Note: the PDK is modified. The flow below ran on IHP SG13G2 with a modified .lib file, in which the cells' delays, pin capacitances and power were randomly rescaled. The results are therefore not those of the original IHP SG13G2. The other PDK files (.lef, .gds, wire RC) are unchanged.

[config.mk]
export PLATFORM = ihp-sg13g2
export DESIGN_NAME = mem_scan_initiator
export DESIGN_NICKNAME = d
export VERILOG_FILES = /design/src/rtl/mem_scan_initiator.sv
export SDC_FILE = /design/constraint.sdc
export NUM_CORES = 1
export LEC_CHECK = 0
export BUFFER_PORTS_ARGS = -buffer_cell sg13g2_buf_2
export CORE_MARGIN = 22
export CORE_UTILIZATION = 59
export CTS_BUF_LIST = sg13g2_buf_2
export CTS_CLUSTER_DIAMETER = 80
export CTS_CLUSTER_SIZE = 8
export DETAILED_ROUTE_END_ITERATION = 10
export GPL_TIMING_DRIVEN = 0
export LIB_FILES = /design/modified/sg13g2_stdcell_typ_1p20V_25C.lib
export PLACE_DENSITY = 0.93
export SYNTH_ARGS = -nofsm -noshare
export SYNTH_HDL_FRONTEND = slang
export SYNTH_SLANG_ARGS = --single-unit
[constraint.sdc]
create_clock -name clk -period 2.1 [get_ports clk]
set_input_delay 0.21 -clock clk [delete_from_list [all_inputs] [get_ports clk]]
set_output_delay 0.21 -clock clk [all_outputs]
set_load 0.005 [all_outputs]
[src/rtl/mem_scan_initiator.sv]
// rtl/mem_scan_initiator.sv - block sum/max scanner and write-back initiator for the data memory port
//
// Ports:
//   clk, rst         rising-edge clock, synchronous active-high reset
//   start            request pulse, sampled only in IDLE
//   baseAddr         first word to read (latched on accepted start)
//   count            number of words to read, 0 allowed (latched on accepted start)
//   destAddr         address receiving the sum (latched on accepted start)
//   memAddress       memory address (state/index derived, never from memReadData)
//   memWriteData     memory write data, non-zero only in WRITE
//   memWriteEn       memory write enable, high only in WRITE
//   memReadData      combinational read data for memAddress
//   busy             high while reading/writing (cycle before done)
//   done             one-cycle completion pulse
//   error            range error, valid with done, held until next accepted start
//   sum              running/final sum modulo 2^DATA_W
//   maxVal           unsigned maximum of words read
module mem_scan_initiator #(
  parameter int ADDR_W    = 10,
  parameter int DATA_W    = 16,
  parameter int MEM_DEPTH = 1000
) (
  input  logic              clk,
  input  logic              rst,
  input  logic              start,
  input  logic [ADDR_W-1:0] baseAddr,
  input  logic [ADDR_W-1:0] count,
  input  logic [ADDR_W-1:0] destAddr,
  output logic [ADDR_W-1:0] memAddress,
  output logic [DATA_W-1:0] memWriteData,
  output logic              memWriteEn,
  input  logic [DATA_W-1:0] memReadData,
  output logic              busy,
  output logic              done,
  output logic              error,
  output logic [DATA_W-1:0] sum,
  output logic [DATA_W-1:0] maxVal
);

  typedef enum logic [1:0] {IDLE, READ, WRITE, FINISH} stateT;

  stateT             state, nextState;
  logic [ADDR_W-1:0] baseReg, countReg, destReg, idx;
  logic [ADDR_W:0]   endAddr;
  logic              rangeBad;
  logic              lastRead;

  // One extra bit so base+count cannot wrap and sneak past the depth check.
  assign endAddr  = {1'b0, baseAddr} + {1'b0, count};
  assign rangeBad = (endAddr > (ADDR_W+1)'(MEM_DEPTH)) ||
                    ({1'b0, destAddr} >= (ADDR_W+1)'(MEM_DEPTH));
  // READ is only entered with countReg >= 1, so the subtraction never wraps here.
  assign lastRead = (idx == countReg - ADDR_W'(1));

  always_ff @(posedge clk) begin
    if (rst) state <= IDLE;
    else     state <= nextState;
  end

  always_comb begin
    nextState    = state;
    memAddress   = '0;
    memWriteData = '0;
    memWriteEn   = 1'b0;
    busy         = 1'b0;
    done         = 1'b0;
    case (state)
      IDLE: begin
        if (start) begin
          if (rangeBad)        nextState = FINISH;
          else if (count == '0) nextState = WRITE;
          else                 nextState = READ;
        end
      end
      READ: begin
        busy       = 1'b1;
        memAddress = baseReg + idx;
        if (lastRead) nextState = WRITE;
      end
      WRITE: begin
        busy         = 1'b1;
        memAddress   = destReg;
        memWriteData = sum;
        memWriteEn   = 1'b1;
        nextState    = FINISH;
      end
      FINISH: begin
        done      = 1'b1;
        nextState = IDLE;
      end
      default: nextState = IDLE;
    endcase
  end

  always_ff @(posedge clk) begin
    if (rst) begin
      baseReg  <= '0;
      countReg <= '0;
      destReg  <= '0;
      idx      <= '0;
      sum      <= '0;
      maxVal   <= '0;
      error    <= 1'b0;
    end else begin
      case (state)
        IDLE: begin
          if (start) begin
            baseReg  <= baseAddr;
            countReg <= count;
            destReg  <= destAddr;
            idx      <= '0;
            sum      <= '0;
            maxVal   <= '0;
            error    <= rangeBad;
          end
        end
        READ: begin
          sum <= sum + memReadData;
          if (memReadData > maxVal) maxVal <= memReadData;
          idx <= idx + ADDR_W'(1);
        end
        default: ;
      endcase
    end
  end

endmodule

[ihp-sg13g2_excerpts/config.mk]
# Some lines of ihp-sg13g2/config.mk
# The design's config.mk overrides what is set with ?=.
export DONT_USE_CELLS += \
sg13g2_lgcp_1 \
sg13g2_sighold \
sg13g2_slgcp_1 \
sg13g2_dfrbp_2
export MIN_ROUTING_LAYER    ?= Metal2
export MAX_ROUTING_LAYER    ?= Metal5
[ihp-sg13g2_excerpts/tech.lef]
# Some lines of ihp-sg13g2/lef/sg13g2_tech.lef
LAYER Metal2
  TYPE ROUTING ;
  DIRECTION VERTICAL ;
  PITCH 0.48 ;
  WIDTH 0.20 ;
END Metal2
LAYER Metal3
  TYPE ROUTING ;
  DIRECTION HORIZONTAL ;
  PITCH 0.42 ;
  WIDTH 0.20 ;
END Metal3
LAYER Metal4
  TYPE ROUTING ;
  DIRECTION VERTICAL ;
  PITCH 0.48 ;
  WIDTH 0.20 ;
END Metal4
LAYER Metal5
  TYPE ROUTING ;
  DIRECTION HORIZONTAL ;
  PITCH 0.42 ;
  WIDTH 0.20 ;
END Metal5
# Some lines of ihp-sg13g2/lef/sg13g2_stdcell.lef
SITE CoreSite
  CLASS CORE ;
  SIZE 0.48 BY 3.78 ;
END CoreSite
[ihp-sg13g2_excerpts/setRC.tcl]
# Some lines of ihp-sg13g2/setRC.tcl
# kohm/um and pF/um, for estimates until the routed wires are extracted.
set_layer_rc -layer Metal2 -resistance 2.53519E-03 -capacitance 1.69121E-04
set_layer_rc -layer Metal3 -resistance 1.54329E-03 -capacitance 1.82832E-04
set_layer_rc -layer Metal4 -resistance 6.31424E-04 -capacitance 1.66454E-04
set_layer_rc -layer Metal5 -resistance 6.84051E-04 -capacitance 8.57431E-05
set_wire_rc -signal -resistance 2.07259E-03 -capacitance 1.73072E-04
set_wire_rc -clock -resistance 2.48603E-03 -capacitance 1.44812E-04
[ihp-sg13g2_excerpts/modified/cells.lib]
/* modified .lib: these are not the original PDK's values */
/* Excerpt of the modified library that the flow read. It holds, for a selection of cell families,
   the type with the most instances after synthesis of the first run. It also covers part of the
   worst setup path after synthesis of the first run. Delay tables are given for some arcs of that
   path, cut to the rows and columns near its slews and loads. Of an arc's conditions, only those
   that set its delay on the path are kept. The other tables are samples, cut to their first index
   points. Other cells, attributes and tables are omitted. */
/* /design/modified/sg13g2_stdcell_typ_1p20V_25C.lib (modified) */
library (sg13g2_stdcell_typ_1p20V_25C) {
  delay_model : table_lookup;
  capacitive_load_unit (1,pf);
  leakage_power_unit : "1pW";
  time_unit : "1ns";
  voltage_unit : "1V";
  nom_voltage : 1.2;
  power_lut_template (POWER_7x7ds1) {
    variable_1 : input_transition_time;
    variable_2 : total_output_net_capacitance;
  }
  lu_table_template (TIMING_DELAY_7x7ds1) {
    variable_1 : input_net_transition;
    variable_2 : total_output_net_capacitance;
  }
  power_lut_template (passive_POWER_7x1ds1) {
    variable_1 : input_transition_time;
  }
  cell (sg13g2_a21o_2) {
    area : 14.5152;
    pin (X) {
      direction : "output";
      function : "((A1*A2)+B1)";
      timing () {
        related_pin : "A2";
        timing_sense : positive_unate;
        timing_type : combinational;
        when : "!B1";
        cell_fall (TIMING_DELAY_7x7ds1) {
          index_1 ("0.0186, 0.0966, 0.174");
          index_2 ("0.001, 0.0468, 0.078");
          values ( \
            "0.1282, 0.207152, 0.245281", \
            "0.1609, 0.239912, 0.2783", \
            "0.185561, 0.265896, 0.304393" \
          );
        }
      }
    }
    pin (A1) {
      direction : "input";
      capacitance : 0.00289873;
    }
    pin (A2) {
      direction : "input";
      capacitance : 0.00289238;
    }
    pin (B1) {
      direction : "input";
      capacitance : 0.00274853;
    }
  }
  cell (sg13g2_a21oi_1) {
    area : 9.072;
    cell_leakage_power : 77.8444;
    pin (Y) {
      direction : "output";
      function : "!((A1*A2)+B1)";
      internal_power () {
        related_pin : "B1";
        rise_power (POWER_7x7ds1) {
          index_1 ("0.0186, 0.0966");
          index_2 ("0.001, 0.0234, 0.039");
          values ( \
            "0.00262369, 0.00314717, 0.00309888", \
            "0.00255414, 0.00285601, 0.0029122" \
          );
        }
      }
    }
    pin (A1) {
      direction : "input";
      capacitance : 0.00301392;
    }
    pin (A2) {
      direction : "input";
      capacitance : 0.00304949;
    }
    pin (B1) {
      direction : "input";
      capacitance : 0.00287829;
    }
  }
  cell (sg13g2_and2_1) {
    area : 9.072;
    cell_leakage_power : 123.849;
    pin (X) {
      direction : "output";
      function : "(A*B)";
      timing () {
        related_pin : "A";
        timing_sense : positive_unate;
        timing_type : combinational;
        cell_rise (TIMING_DELAY_7x7ds1) {
          index_1 ("0.0186, 0.0966");
          index_2 ("0.001, 0.0234, 0.039");
          values ( \
            "0.051712, 0.105364, 0.139452", \
            "0.07682, 0.131231, 0.16526" \
          );
        }
      }
    }
    pin (A) {
      direction : "input";
      capacitance : 0.00282224;
    }
    pin (B) {
      direction : "input";
      capacitance : 0.00281509;
    }
  }
  cell (sg13g2_buf_1) {
    area : 7.2576;
    cell_leakage_power : 99.2853;
    pin (X) {
      direction : "output";
      function : "A";
    }
    pin (A) {
      direction : "input";
      capacitance : 0.00226339;
    }
  }
  cell (sg13g2_buf_16) {
    area : 45.36;
    pin (X) {
      direction : "output";
      function : "A";
      timing () {
        related_pin : "A";
        timing_sense : positive_unate;
        timing_type : combinational;
        cell_fall (TIMING_DELAY_7x7ds1) {
          index_1 ("0.0186, 0.0966, 0.174");
          index_2 ("0.001, 0.3744, 0.624");
          values ( \
            "0.0757475, 0.155472, 0.198374", \
            "0.120188, 0.201466, 0.244262", \
            "0.149695, 0.233423, 0.276364" \
          );
        }
      }
    }
    pin (A) {
      direction : "input";
      capacitance : 0.0170499;
    }
  }
  cell (sg13g2_dfrbpq_1) {
    area : 48.9888;
    cell_leakage_power : 352.256;
    pin (Q) {
      direction : "output";
      function : "IQ";
      timing () {
        related_pin : "CLK";
        timing_sense : non_unate;
        timing_type : rising_edge;
        cell_fall (TIMING_DELAY_7x7ds1) {
          index_1 ("0.0186, 0.0966");
          index_2 ("0.001, 0.0234, 0.039");
          values ( \
            "0.160456, 0.217483, 0.25348", \
            "0.19957, 0.256727, 0.292867" \
          );
        }
      }
    }
    pin (CLK) {
      direction : "input";
      capacitance : 0.0026035;
      internal_power () {
        rise_power (passive_POWER_7x1ds1) {
          index_1 ("0.0186, 0.0966");
          values ( \
            "0.0162388, 0.0156709" \
          );
        }
      }
    }
    pin (D) {
      direction : "input";
      capacitance : 0.00133444;
    }
    pin (RESET_B) {
      direction : "input";
      capacitance : 0.00478146;
    }
    ff (IQ,IQN) {
      clear : "RESET_B'";
      clocked_on : "CLK";
      next_state : "D";
    }
  }
  cell (sg13g2_inv_1) {
    area : 5.4432;
    cell_leakage_power : 28.9815;
    pin (Y) {
      direction : "output";
      function : "!(A)";
      timing () {
        related_pin : "A";
        timing_sense : negative_unate;
        timing_type : combinational;
        cell_rise (TIMING_DELAY_7x7ds1) {
          index_1 ("0.0186, 0.0966, 0.174");
          index_2 ("0.001, 0.0234, 0.039");
          values ( \
            "0.0168631, 0.0696155, 0.105072", \
            "0.0326634, 0.104451, 0.14132", \
            "0.0405566, 0.132045, 0.173214" \
          );
        }
      }
    }
    pin (A) {
      direction : "input";
      capacitance : 0.00266673;
    }
  }
  cell (sg13g2_mux2_1) {
    area : 18.144;
    cell_leakage_power : 221.705;
    pin (X) {
      direction : "output";
      function : "(!S*A0)+(S*A1)";
      timing () {
        related_pin : "A0";
        timing_sense : positive_unate;
        timing_type : combinational;
        cell_rise (TIMING_DELAY_7x7ds1) {
          index_1 ("0.0186, 0.0966");
          index_2 ("0.001, 0.0234");
          values ( \
            "0.074652, 0.141382", \
            "0.108209, 0.175254" \
          );
        }
      }
    }
    pin (A0) {
      direction : "input";
      capacitance : 0.00275274;
    }
    pin (A1) {
      direction : "input";
      capacitance : 0.00285576;
    }
    pin (S) {
      direction : "input";
      capacitance : 0.00499981;
    }
  }
  cell (sg13g2_nand2_1) {
    area : 7.2576;
    cell_leakage_power : 72.3086;
    pin (Y) {
      direction : "output";
      function : "!(A*B)";
      internal_power () {
        related_pin : "B";
        rise_power (POWER_7x7ds1) {
          index_1 ("0.0186, 0.0966, 0.174");
          index_2 ("0.001, 0.0234, 0.039");
          values ( \
            "0.00159206, 0.00171248, 0.00169234", \
            "0.00146756, 0.00160138, 0.00160562", \
            "0.00156251, 0.00155105, 0.00158133" \
          );
        }
      }
    }
    pin (A) {
      direction : "input";
      capacitance : 0.00271277;
    }
    pin (B) {
      direction : "input";
      capacitance : 0.00279943;
    }
  }
  cell (sg13g2_nand3_1) {
    area : 9.072;
    pin (Y) {
      direction : "output";
      function : "!(A*B*C)";
      timing () {
        related_pin : "B";
        timing_sense : negative_unate;
        timing_type : combinational;
        cell_fall (TIMING_DELAY_7x7ds1) {
          index_1 ("0.0966, 0.174");
          index_2 ("0.001, 0.0234");
          values ( \
            "0.0507526, 0.142762", \
            "0.0617196, 0.162951" \
          );
        }
      }
    }
    pin (A) {
      direction : "input";
      capacitance : 0.00270698;
    }
    pin (B) {
      direction : "input";
      capacitance : 0.00282892;
    }
    pin (C) {
      direction : "input";
      capacitance : 0.00280042;
    }
  }
  cell (sg13g2_nor2_1) {
    area : 7.2576;
    cell_leakage_power : 46.4372;
    pin (Y) {
      direction : "output";
      function : "!(A+B)";
      timing () {
        related_pin : "A";
        timing_sense : negative_unate;
        timing_type : combinational;
        cell_rise (TIMING_DELAY_7x7ds1) {
          index_1 ("0.0186, 0.0966, 0.174");
          index_2 ("0.001, 0.0234, 0.039");
          values ( \
            "0.0276856, 0.114125, 0.173379", \
            "0.043303, 0.134666, 0.19412", \
            "0.0517889, 0.152589, 0.212801" \
          );
        }
      }
    }
    pin (A) {
      direction : "input";
      capacitance : 0.00288865;
    }
    pin (B) {
      direction : "input";
      capacitance : 0.00277311;
    }
  }
  cell (sg13g2_o21ai_1) {
    area : 9.072;
    cell_leakage_power : 107.644;
    pin (Y) {
      direction : "output";
      function : "!((A1+A2)*B1)";
      timing () {
        related_pin : "A2";
        timing_sense : negative_unate;
        timing_type : combinational;
        cell_rise (TIMING_DELAY_7x7ds1) {
          index_1 ("0.0186, 0.0966, 0.174");
          index_2 ("0.001, 0.0234");
          values ( \
            "0.0520506, 0.192564", \
            "0.0782287, 0.224273", \
            "0.0966024, 0.255248" \
          );
        }
      }
    }
    pin (A1) {
      direction : "input";
      capacitance : 0.00316926;
    }
    pin (A2) {
      direction : "input";
      capacitance : 0.00314016;
    }
    pin (B1) {
      direction : "input";
      capacitance : 0.00301705;
    }
  }
  cell (sg13g2_or2_1) {
    area : 9.072;
    cell_leakage_power : 63.1923;
    pin (X) {
      direction : "output";
      function : "(A+B)";
      timing () {
        related_pin : "A";
        timing_sense : positive_unate;
        timing_type : combinational;
        cell_rise (TIMING_DELAY_7x7ds1) {
          index_1 ("0.0186, 0.0966, 0.174");
          index_2 ("0.001, 0.0234, 0.039");
          values ( \
            "0.054112, 0.117447, 0.159143", \
            "0.0897892, 0.153627, 0.195373", \
            "0.112797, 0.177469, 0.219177" \
          );
        }
      }
    }
    pin (A) {
      direction : "input";
      capacitance : 0.0025675;
    }
    pin (B) {
      direction : "input";
      capacitance : 0.002389;
    }
  }
  cell (sg13g2_tiehi) {
    area : 7.2576;
    cell_leakage_power : 37.743;
    pin (L_HI) {
      direction : "output";
      function : "1";
    }
  }
  cell (sg13g2_xnor2_1) {
    area : 14.5152;
    cell_leakage_power : 165.552;
    pin (Y) {
      direction : "output";
      function : "!(A^B)";
      timing () {
        related_pin : "A";
        timing_sense : positive_unate;
        timing_type : combinational;
        when : "B";
        cell_fall (TIMING_DELAY_7x7ds1) {
          index_1 ("0.0186, 0.0966");
          index_2 ("0.001, 0.0234");
          values ( \
            "0.0647856, 0.152834", \
            "0.0971279, 0.185362" \
          );
        }
      }
    }
    pin (A) {
      direction : "input";
      capacitance : 0.00522826;
    }
    pin (B) {
      direction : "input";
      capacitance : 0.00473213;
    }
  }
}
# results with the modified .lib
**After elaboration in Yosys (flattened, before gate mapping)**

Cells that the tools add are included.

- Flip-flop bits (word level): 75
- Bits in latches: 0
- Bits in writable memories: 0
- Memory bits (read-only): 0
- Input bits: 49
- Logic and storage cells: 48
- Memories kept: 0

- Add/sub/neg operators: 5
- $mul: 0
- Div/mod/pow operators: 0
- Magnitude comparators: 3
- Equal/unequal tests: 7
- Shifts and indexed selects: 0
- Muxes and demuxes: 16
- Bitwise operators: 0
- Reduce and logical (&&, ||, !) cells: 9

Operators by type and width:

| operator | count |
|---|---|
| case mux 16 bit (2 select lines) | 2 |
| two-way mux 16 bit | 3 |
| case mux 10 bit (2 select lines) | 2 |
| adder 16 bit | 1 |
| > comparator 16 bit | 1 |
| adder 10 x 10 -> 11 bit | 1 |
| > comparator 11 x 10 -> 1 bit, second input constant | 1 |
| adder 10 x 1 -> 10 bit, second input constant | 1 |
| adder 10 bit | 1 |
| equality test 10 bit | 1 |
| >= comparator 10 bit, second input constant | 1 |
| zero test 10 bit | 1 |
| two-way mux 10 bit | 1 |
| subtractor 10 x 1 -> 10 bit, second input constant | 1 |
| two-way mux 2 bit | 4 |
| case mux 2 bit (4 select lines) | 1 |
| != test 2 bit, second input constant | 3 |
| AND reduction 2 bit | 3 |
| equality test 2 bit, second input constant | 2 |
| two-way mux 1 bit | 3 |
| AND reduction 3 bit | 1 |
| equality test 2 x 1 -> 1 bit, second input constant | 1 |
| zero test 2 bit | 1 |
| nonzero test 2 bit | 1 |
| other kinds (2) | 2 |

**Longest topological paths before layout**

Gate-level depths: netlist of the first run.

- Word-level depth: 6
- Gate-level depth with buffers: 13
- Gate-level depth less buffers: 10

**Worst setup path after synthesis of the first run**

Ideal clock, no wire load.

- Path type: register to output
- Start: register idx[1]
- End: output port memAddress[8]
- Data arrival time: 1332 ps
- Required time: 1890 ps
- Setup slack: 558 ps
- Cell stages (with the launch flop): 12
- Buffers on the path: 1
- Path through: dfrbpq_1 buf_16 a21o_1 a221oi_1 o21ai_1 a21o_2 o21ai_1 nand3_1 a21oi_2 a21oi_2 xnor2_1 o21ai_1

- Longest elaborated chain between the ends: 2

Ends and longest elaborated chain:

| item | line | source |
|---|---|---|
| start: declaration | 43 | `logic [ADDR_W-1:0] baseReg, countReg, destReg, idx;` |
| start signal: assignment | 120 | `idx <= idx + ADDR_W'(1);` |
| adder 10 bit | 77 | `memAddress = baseReg + idx;` |
| case mux 10 bit (2 select lines) | 67 | `case (state)` |
| end: declaration | 29 | `output logic [ADDR_W-1:0] memAddress,` |

Every way passes these cells.

**Worst setup path in the final report of the first run**

Same ends and word-level chain as after synthesis.

**Cells and area after synthesis of the first run, for the excerpt's cell types**

Instances and area:

| library cell | count | area (µm²) |
|---|---|---|
| nand2_1 | 120 | 870.9 |
| a21oi_1 | 89 | 807.4 |
| dfrbpq_1 | 75 | 3674.2 |
| nor2_1 | 71 | 515.3 |
| o21ai_1 | 57 | 517.1 |
| buf_1 | 46 | 333.8 |
| and2_1 | 31 | 281.2 |
| xnor2_1 | 24 | 348.4 |
| inv_1 | 24 | 130.6 |
| nand3_1 | 19 | 172.4 |
| or2_1 | 10 | 90.7 |
| mux2_1 | 6 | 108.9 |
| buf_16 | 1 | 45.4 |
| a21o_2 | 1 | 14.5 |
| tiehi | 1 | 7.3 |
| other types (18) | 201 | 2294.5 |
| all cells | 776 | 10212.6 |

**Worst setup path after synthesis of the first run, arc by arc**

Ideal clock, no wire load.

- Path type: register to output
- Clock arrival at the launching flip-flop: 0.0000 ns

Arcs:

| library cell | timing arc | edge in and out | slew at the input (ns) | load capacitance (pF) | arc delay (ns) | arrival at the output (ns) |
|---|---|---|---|---|---|---|
| dfrbpq_1 | CLK->Q | rise->fall | 0.0000 | 0.0168 | 0.1912 | 0.1912 |
| buf_16 | A->X | fall->fall | 0.0621 | 0.0291 | 0.1066 | 0.2978 |
| a21o_1 | B1->X | fall->fall | 0.0275 | 0.0059 | 0.1102 | 0.4081 |
| a221oi_1 | B1->Y | fall->rise | 0.0368 | 0.0090 | 0.1770 | 0.5850 |
| o21ai_1 | A2->Y | rise->fall | 0.1849 | 0.0029 | 0.0772 | 0.6622 |
| a21o_2 | A2->X | fall->fall | 0.0433 | 0.0139 | 0.1607 | 0.8229 |
| o21ai_1 | B1->Y | fall->rise | 0.0478 | 0.0114 | 0.0665 | 0.8894 |
| nand3_1 | B->Y | rise->fall | 0.1311 | 0.0060 | 0.0770 | 0.9665 |
| a21oi_2 | A2->Y | fall->rise | 0.0547 | 0.0114 | 0.0969 | 1.0634 |
| a21oi_2 | A2->Y | rise->fall | 0.0796 | 0.0132 | 0.0924 | 1.1558 |
| xnor2_1 | A->Y | fall->fall | 0.0640 | 0.0030 | 0.0914 | 1.2472 |
| o21ai_1 | A2->Y | fall->rise | 0.0402 | 0.0050 | 0.0846 | 1.3318 |

- Data arrival time: 1.3318 ns
- Required time: 1.8900 ns
- Setup slack: 0.5582 ns

# results with the modified .lib
==> flow_summary.json, run 1 <==
{
  "synth_xor_area_share_pct": 5.26,
  "holdPathStages": 3,
  "setup.worst_path.class": "reg -> out",
  "viasPerCell": 6.18,
  "drt.antenna.violating_nets": 0,
  "ys_seq_area_share_pct": 36.0,
  "antenna-diode-count": 0,
  "ys_top_cells_by_count": "nand2_1, a21oi_1, dfrbpq_1",
  "yosysUniqueCellTypes": 33,
  "die_h_um": 176,
  "yosysWarnings": 1,
  "die_w_um": 176,
  "ioPinCount": 111,
  "skew_ns": 0.0122,
  "p_per_area_nw_per_um2": 355,
  "gp_congestion": 0.544,
  "finalWorstSetupSlack_ns": -0.0877,
  "fmaxAchievable_mhz": 457,
  "syn_area_per_cell_um2": 13.2,
  "grt_max_degree": 17,
  "hp-class": "in -> reg",
  "relSlewSlack_pct": 86.6,
  "ir_drop_uv": 12800,
  "comb_power_share_pct": 21.6,
  "taps": 0,
  "start_kind": "register",
  "root_buffer": "buf_2",
  "dpl.hpwl_um": 20500,
  "sw_frac_of_total_pct": 19.7,
  "drc": 0,
  "clk-insertion-delay-late_ns": 0.41,
  "grt_pass1_vias": 6208,
  "track_usage_pct": 11.9,
  "drt_pass1_iterations": 5,
  "htree_levels": 4,
  "finalMaxSlewViolations": 0,
  "violations": "fanout limit, setup timing",
  "dr_wl_metal4_um": 2760,
  "setup_viol": 4,
  "synthSimpleGateAreaFrac_pct": 32.3,
  "antenna_found_initial": 0,
  "p_leak_nw": 238,
  "wl_metal2_um": 13400,
  "drv_cap": 0,
  "p_seq_share_pct": 66.6,
  "syn_to_final_growth_pct": 26.8,
  "dr_total_vias": 6547,
  "fillers": 734,
  "synthesis.instances": 776,
  "grt_first_pass_wirelength_um": 42000,
  "clockPowerShare_pct": 11.8,
  "hold_violations": 0,
  "grt.overflow.total": 0,
  "finalCritPeriodShare_pct": 104,
  "synth_comb_area_leader": "simple AND/OR/NAND/NOR gates",
  "rsz0062_at_grt": "yes",
  "r2r_cells": 13,
  "p_sw_uw": 906,
  "cp-end-kind": "output port",
  "drt_iter0_markers": 510,
  "yosysTopAreaCell": "dfrbpq_1",
  "post-place-ws_ns": -0.178,
  "cts_tree": "built",
  "drv_fanout": 1,
  "cp.arrival_ns": 1.98,
  "synth_area_um2": 10200,
  "holdWs_ns": 0.0487,
  "synth_area_leaders": "dfrbpq_1, nand2_1, a21oi_1, o21ai_1, nor2_1",
  "cts_buffer_depth": 2,
  "drive_gt1_share_pct": 14.6,
  "clkTransAtPathRegs_ns": 0.08,
  "start_util_pct": 60.6,
  "internal_power_mw": 3.69,
  "required_ns": 1.89,
  "metal3WireLength_um": 11600,
  "synth-compound-area-share_pct": 18.4,
  "worst_pin_slew_ns": 0.337,
  "synthFlopType": "dfrbpq_1",
  "cts_buffers": 17,
  "crit_fanout": 4,
  "port_buffers": 97,
  "fin_nets": 1106,
  "synth.most_common_cell": "nand2_1",
  "die_area_um2": 30800,
  "wirelength_um": 27800,
  "ys_ff_latch": 75,
  "synth_top_area_share_pct": 36.0,
  "row_count": 34,
  "core_um2": 16800,
  "synth.area.mux_share_pct": 1.07,
  "cts.sinks": 75,
  "power_mw": 4.60,
  "wl_per_cell_um": 26.3,
  "period_minus_slack_ns": 2.19,
  "outcome": "finished with violations"
}
==> metal layers <==
| layer | part of all wire [%] | GRT usage (%) | up-vias |
|---|---|---|---|
| Metal1 | - | - | 3201 |
| Metal2 | 48 | 30.6 | 2946 |
| Metal3 | 42 | 17.5 | 383 |
| Metal4 | 9.9 | 1.33 | 17 |
| Metal5 | 0.38 | 0 | - |
==> flip-flops by register name (all words and copies together) (netlist names) <==
signal    flops
baseReg      10
error         1
sum          16
countReg     10
destReg      10
maxVal       16
idx          10
state         2
==> power groups by stage <==
stage | sequential, mW | combinational, mW | clock (mW)
2_1_floorplan | 3.11 | 0.541 | 0
3_3_place_gp | 3.12 | 0.782 | 0
3_5_place_dp | 3.12 | 0.860 | 0
4_1_cts | 3.06 | 0.946 | 0.545
5_1_grt | 3.06 | 1.07 | 0.602
6_report | 3.06 | 0.995 | 0.542
==> cell type report <==
type / count / area (µm²) / area share (%)
sequential: 75 / 3680 / 28.4
tie: 75 / 544 / 4.20
buffer: 59 / 513 / 3.96
inverter: 24 / 131 / 1.01
clock buffer: 17 / 154 / 1.19
multi-input combinational: 613 / 5830 / 45.0
clock inverter: 5 / 27.2 / 0.210
timing repair buffer: 192 / 2070 / 16.0
==> cells by family after synthesis <==
| family | Yosys count |
|---|---|
| XOR/XNOR | 37 |
| AND/OR/NAND/NOR | 380 |
| buffers and inverters | 87 |
| other | 1 |
| multiplexers | 6 |
| flip-flops | 75 |
| AO/OA/AOI/OAI | 190 |
==> cells in the final DEF, fill, tap and decap left out, drive strengths merged, types with 18 or more instances in the layout <==
cell	synthesis	routed
buf	63	229
nand2	120	120
a21oi	92	92
tiehi	1	75
dfrbpq	75	75
nor2	71	71
o21ai	57	57
dlygate4sd3	0	39
and2	31	31
inv	24	29
xnor2	24	24
nand2b	21	21
nor2b	20	20
nor3	20	20
nand3b	20	20
nand3	19	19
a22oi	18	18
==> worst max-delay path, cell delays in order, from the launching register on <==
cell,delay (ns)
dfrbpq_2,0.24
buf_8,0.10
and3_1,0.08
a221oi_1,0.08
buf_2,0.15
o21ai_1,0.06
a21o_2,0.15
o21ai_1,0.07
nand3_1,0.09
a21oi_2,0.10
a21oi_2,0.10
xnor2_1,0.11
o21ai_1,0.10
buf_2,0.13
==> worst paths after layout <==
check	from	end	slack, ns
max	idx[1]	memAddress[8]	-0.09
min reg2reg	destReg[0]	destReg[0]	0.30
min	memReadData[9]	maxVal[9]	0.05
max reg2reg	maxVal[6]	maxVal[3]	0.24
==> stage by stage <==
stage	instance area [µm²]	std cells	setup TNS (ns)	utilization, %
floorplan	10800	850	0	-
global placement	11600	947	0	69.1
detailed placement	11900	986	-1.30	70.7
CTS	12800	1048	-0.698	75.9
global route	13000	1060	-1.26	76.9
finish	13000	1060	-0.248	76.9
==> timing repair <==
item / CTS / global route
setup endpoints to repair: 27 / 38
pin swaps: 12 / 10
endpoints found under the hold margin: 32 / 7
gates resized for setup: 29 / 12
hold buffers: 32 / 7
setup buffers: 10 / 10
No activity file was read; power rests on OpenSTA's default activity.
==> run 2: changes to the inputs <==
Settings changed: CORE_UTILIZATION 59 to 53, PLACE_DENSITY 0.93 to 0.85, RECOVER_POWER set to 100.
Clock period 2.1 ns to 1.9 ns, I/O delays scaled along.
# results with the modified .lib
==> run 2 against run 1 <==
Routed wire length decreased by 2.2%. First-iteration DRC count decreased by 16%. Register-to-register slack lost 0.28 ns. Highest routed layer unchanged. Non-clock buffer count increased by 10. Combinational power up 9%. Global-route usage decreased by 1.1 points. Hold slack about the same. The run still ends with fanout limit, setup timing unresolved. Largest cell class unchanged. Power is 10% higher.
==> flow_summary.json, run 2 (synthesis gave the netlist of run 1 again) <==
{
  "dr_wl_metal4_um": 1740,
  "regToRegSetupSlack_ns": -0.04,
  "cts.sinks": 75,
  "dpl.hpwl_um": 20600,
  "drt_pass1_iterations": 4,
  "hp-class": "in -> reg",
  "p_leak_nw": 300,
  "finalMaxSlewViolations": 0,
  "antenna_found_initial": 0,
  "taps": 0,
  "htree_levels": 4,
  "ioPinCount": 111,
  "required_ns": 1.71,
  "syn_to_final_growth_pct": 27.2,
  "die_w_um": 183,
  "holdPathStages": 3,
  "die_area_um2": 33400,
  "period_minus_slack_ns": 2.19,
  "grt_pass1_vias": 6140,
  "row_count": 36,
  "wl_metal2_um": 14000,
  "dpl.cell_count": 986,
  "r2r_cells": 13,
  "cts_buffer_depth": 2,
  "fin_nets": 1116,
  "final_common_cell": "buf_1",
  "regToRegStartpoint": "maxVal[10]",
  "ir_drop_uv": 6160,
  "wl_per_cell_um": 25.4,
  "final_cells": 1070,
  "cp-startpoint": "baseReg[0]",
  "drv_cap": 0,
  "cts_buffers": 17,
  "cp-end-kind": "output port",
  "finalSetupTns_ns": -2.00,
  "fmaxAchievable_mhz": 457,
  "wirelength_um": 27200,
  "rr_endpoint": "maxVal[1]",
  "drt_iter0_markers": 429,
  "drive_gt1_share_pct": 10.7,
  "dr_total_vias": 6430,
  "rsz0062_at_grt": "yes",
  "track_usage_pct": 10.8,
  "reg_top3": "maxVal: 16 flops, sum: 16 flops",
  "setup.worst_path.class": "reg -> out",
  "port_buffers": 97,
  "relSlewSlack_pct": 85.5,
  "die_h_um": 183,
  "cp.arrival_ns": 2.00,
  "power_mw": 5.06,
  "drc": 0,
  "grt_first_pass_wirelength_um": 41300,
  "finalCritPeriodShare_pct": 115,
  "crit_fanout": 5,
  "clk-insertion-delay-late_ns": 0.42,
  "drv_fanout": 1,
  "cts_tree": "built",
  "start_util_pct": 54.1,
  "grt.overflow.total": 0,
  "grt_max_degree": 17,
  "worst_pin_slew_ns": 0.364,
  "skew_ns": 0.0122,
  "post-place-ws_ns": -0.388,
  "mostFrequentLayoutCells": "buf_1, nand2_1, buf_2",
  "hold_violations": 0,
  "outcome": "finished with violations",
  "finalWorstSetupSlack_ns": -0.288,
  "antenna-diode-count": 0,
  "drt.antenna.violating_nets": 0,
  "p_per_area_nw_per_um2": 389,
  "gp_congestion": 0.556,
  "worstSetupEndpoint": "memAddress[9]",
  "start_kind": "register",
  "metal3WireLength_um": 11400,
  "clkTransAtPathRegs_ns": 0.07,
  "core_um2": 18900,
  "violations": "fanout limit, setup timing",
  "root_buffer": "buf_2",
  "viasPerCell": 6.01,
  "setup_viol": 30
}
==> run 2: cell types whose count changed in the layout (fill, tap and decap cells not counted), sizes merged <==
cell         before  now
buf             229  231
dlygate4sd2       0    1
dlygate4sd3      39   46
==> run 2: metal layers <==
layer	vias to the layer above	share of wire (%)	GRT usage, %
Metal5	-	0.14	0
Metal4	4	6.4	0.691
Metal3	281	42	15.9
Metal2	2926	52	28.0
Metal1	3219	-	-
==> run 2: per-stage QoR <==
| step | utilization [%] | hold WS (ns) | instance area (µm²) |
|---|---|---|---|
| after global placement | 61.6 | 0.278 | 11600 |
| after detailed placement | 63.1 | 0.281 | 11900 |
| after global routing | 68.8 | -0.00619 | 13000 |
| final | 68.8 | 0.0484 | 13000 |
| after CTS | 68.7 | 0.00919 | 13000 |
| after floorplan | - | 0.270 | 10800 |
==> run 2: worst min path at each step <==
stage                         from          to  slack, ns
floorplan               destReg[0]  destReg[0]       0.27
global placement        destReg[5]  destReg[5]       0.28
detailed placement      destReg[4]  destReg[4]       0.28
CTS                 memReadData[3]   maxVal[3]      0.009
global route        memReadData[7]   maxVal[7]     -0.006
finish                         rst     sum[15]       0.05
==> run 2: where the power goes <==
part | switching [mW] | total (mW) | internal, mW
clock | 0.357 | 0.595 | 0.238
combinational | 0.558 | 1.08 | 0.518
sequential | 0.0690 | 3.39 | 3.32
total | 0.984 | 5.06 | 4.07
==> run 2: area by class of cell <==
| class | count | area [µm²] |
|---|---|---|
| plain buffers | 57 | 486 |
| tie cells | 75 | 544 |
| repair buffers | 204 | 2140 |
| fillers | 1007 | 5890 |
| clock buffers | 17 | 154 |
| multi-input cells | 613 | 5820 |
| flip-flops and latches | 75 | 3680 |
| clock inverters | 5 | 27.2 |
| inverters | 24 | 131 |
==> run 2: repair_timing <==
action | in CTS | in global routing
setup buffers | 13 | 12
cloned | 0 | 0
hold endpoints to repair | 42 | 4
resized for setup | 29 | 17
hold buffers | 42 | 4
setup endpoints to repair | 28 | 38
pin swaps | 10 | 12
==> run 2: worst max-delay path, stage by stage, from the launching register on <==
cell	delay [ns]
dfrbpq_2	0.23
a21o_1	0.14
a221oi_1	0.22
o21ai_1	0.09
a21o_2	0.16
o21ai_1	0.09
a21oi_2	0.11
a21oi_2	0.10
a21oi_2	0.10
buf_1	0.10
a21o_1	0.11
nand4_1	0.03
buf_2	0.09
==> run 3: changes to the inputs <==
Settings changed: CTS_BUF_LIST sg13g2_buf_2 to sg13g2_buf_8.
# results with the modified .lib
==> run 3 against run 2 <==
The flow still finishes with violations (fanout limit, setup timing). Via count fell by 5.0%. Setup slack improved by 0.16 ns. Hold slack improved by 0.026 ns. Power rose by 12%. First-iteration DRC count fell by 7.9%. Routed wire length fell by 6.4%. Final area fell by 4.4%. Largest cell class unchanged.
==> flow_summary.json, run 3 (synthesis gave the netlist of run 1 again) <==
{
  "outcome": "finished with violations",
  "violations": "fanout limit, setup timing",
  "metal4_usage_pct": 0.501,
  "p_per_area_nw_per_um2": 458,
  "dr_total_vias": 6109,
  "start_kind": "register",
  "cts_tree": "built",
  "antenna_found_initial": 0,
  "grt_util_metal3_pct": 15.3,
  "relSlewSlack_pct": 85.9,
  "period_minus_slack_ns": 2.02,
  "hp-class": "in -> reg",
  "root_buffer": "buf_8",
  "drt_iter0_markers": 395,
  "metal2_usage_pct": 26.9,
  "cp-startpoint": "idx[1]",
  "holdBufCountCts": 0,
  "htree_levels": 4,
  "wirelength_um": 25500,
  "finalCritPeriodShare_pct": 106,
  "wl_per_cell_um": 25.0,
  "reg_top3": "maxVal: 16 flops, sum: 16 flops",
  "fin_nets": 1067,
  "setup_viol": 14,
  "dpl.hpwl_um": 20600,
  "grt_pass1_vias": 5861,
  "hold_violations": 0,
  "antenna-diode-count": 0,
  "drt.antenna.violating_nets": 0,
  "die_h_um": 183,
  "min_from": "destAddr[0]",
  "drv_cap": 0,
  "ir_drop_uv": 6020,
  "cts_buffers": 17,
  "track_usage_pct": 10.3,
  "grt_first_pass_wirelength_um": 39400,
  "cts.sinks": 75,
  "die_w_um": 183,
  "mostFrequentLayoutCells": "buf_1, nand2_1, a21oi_1",
  "fmaxAchievable_mhz": 494,
  "drive_gt1_share_pct": 10.7,
  "ioPinCount": 111,
  "design_area_um2": 12400,
  "cp.arrival_ns": 1.83,
  "grt_max_degree": 17,
  "p_leak_nw": 312,
  "finalMaxSlewViolations": 0,
  "finalWorstSetupSlack_ns": -0.123,
  "rsz0062_at_grt": "yes",
  "port_buffers": 97,
  "taps": 0,
  "cts_buffer_depth": 2,
  "drv_fanout": 1,
  "clkTransAtPathRegs_ns": 0.04,
  "gp_congestion": 0.556,
  "crit_fanout": 4,
  "row_count": 36,
  "cp-end-kind": "output port",
  "drt_pass1_iterations": 4,
  "required_ns": 1.71,
  "die_area_um2": 33400,
  "skew_ns": 0.00334,
  "clk-insertion-delay-late_ns": 0.29,
  "start_util_pct": 54.1,
  "placed_area_um2": 11900,
  "final_common_cell": "buf_1",
  "grt.overflow.total": 0,
  "viasPerCell": 5.98,
  "syn_to_final_growth_pct": 21.6,
  "core_um2": 18900,
  "worst_pin_slew_ns": 0.354,
  "post-place-ws_ns": -0.388,
  "regToRegStartpoint": "maxVal[10]",
  "drc": 0,
  "setup.worst_path.class": "reg -> out",
  "top_usage_layer": "Metal2"
}
run 3: power breakdown:
group          internal [mW]  switching [mW]  total, mW
Sequential              3.35          0.0662       3.42
Clock                  0.865           0.430       1.30
Combinational          0.436           0.536      0.972
Total                   4.65            1.03       5.69
run 3: path summary, 6_finish.rpt:
kind / end / slack [ns] / cells past startpoint
worst max-delay path: memAddress[9] / -0.12 / 12
worst min-delay path: destReg[0] / 0.07 / 3
worst max register to register: maxVal[1] / 0.04 / 13
worst min register to register: destReg[4] / 0.29 / 2
run 3: per-layer routing:
metal	vias up	wire length, µm
Metal3	226	10800
Metal4	2	1290
Metal5	-	23
Metal2	2748	13400
Metal1	3133	-
run 3: timing repair:
action	4_1_cts	5_1_grt
gates resized for setup	26	12
pin swaps	10	10
endpoints found under the setup margin	26	37
endpoints found under the hold margin	0	0
setup buffers	10	11
run 3: area by class of cell:
type | count | area, µm²
fillers | 1054 | 6460
multi-input cells | 613 | 5820
flip-flops and latches | 75 | 3680
repair buffers | 154 | 1310
tie cells | 75 | 544
plain buffers | 58 | 494
clock buffers | 17 | 401
inverters | 24 | 131
clock inverters | 5 | 27.2
run 3: stage by stage:
| step | hold WS (ns) | TNS, ns | util (%) | cells | power (mW) |
|---|---|---|---|---|---|
| finish | 0.0746 | -0.932 | 65.8 | 1021 | 5.69 |
| global route | 0.0567 | -5.07 | 65.8 | 1021 | 5.87 |
| CTS | 0.0610 | -0.609 | 66.1 | 1015 | 5.72 |
| detailed placement | 0.281 | -4.65 | 63.1 | 986 | 4.40 |
| global placement | 0.278 | 0 | 61.6 | 947 | 4.31 |
| floorplan | 0.270 | 0 | - | 850 | 4.03 |
run 3: critical path: stages, from the launching register on:
cell      delay [ns]
dfrbpq_2        0.21
a21o_1          0.13
a221oi_1        0.22
o21ai_1         0.09
a21o_2          0.16
o21ai_1         0.09
a21oi_2         0.11
a21oi_2         0.10
a21oi_2         0.10
buf_1           0.10
a21o_1          0.11
nand4_1         0.03
buf_2           0.09
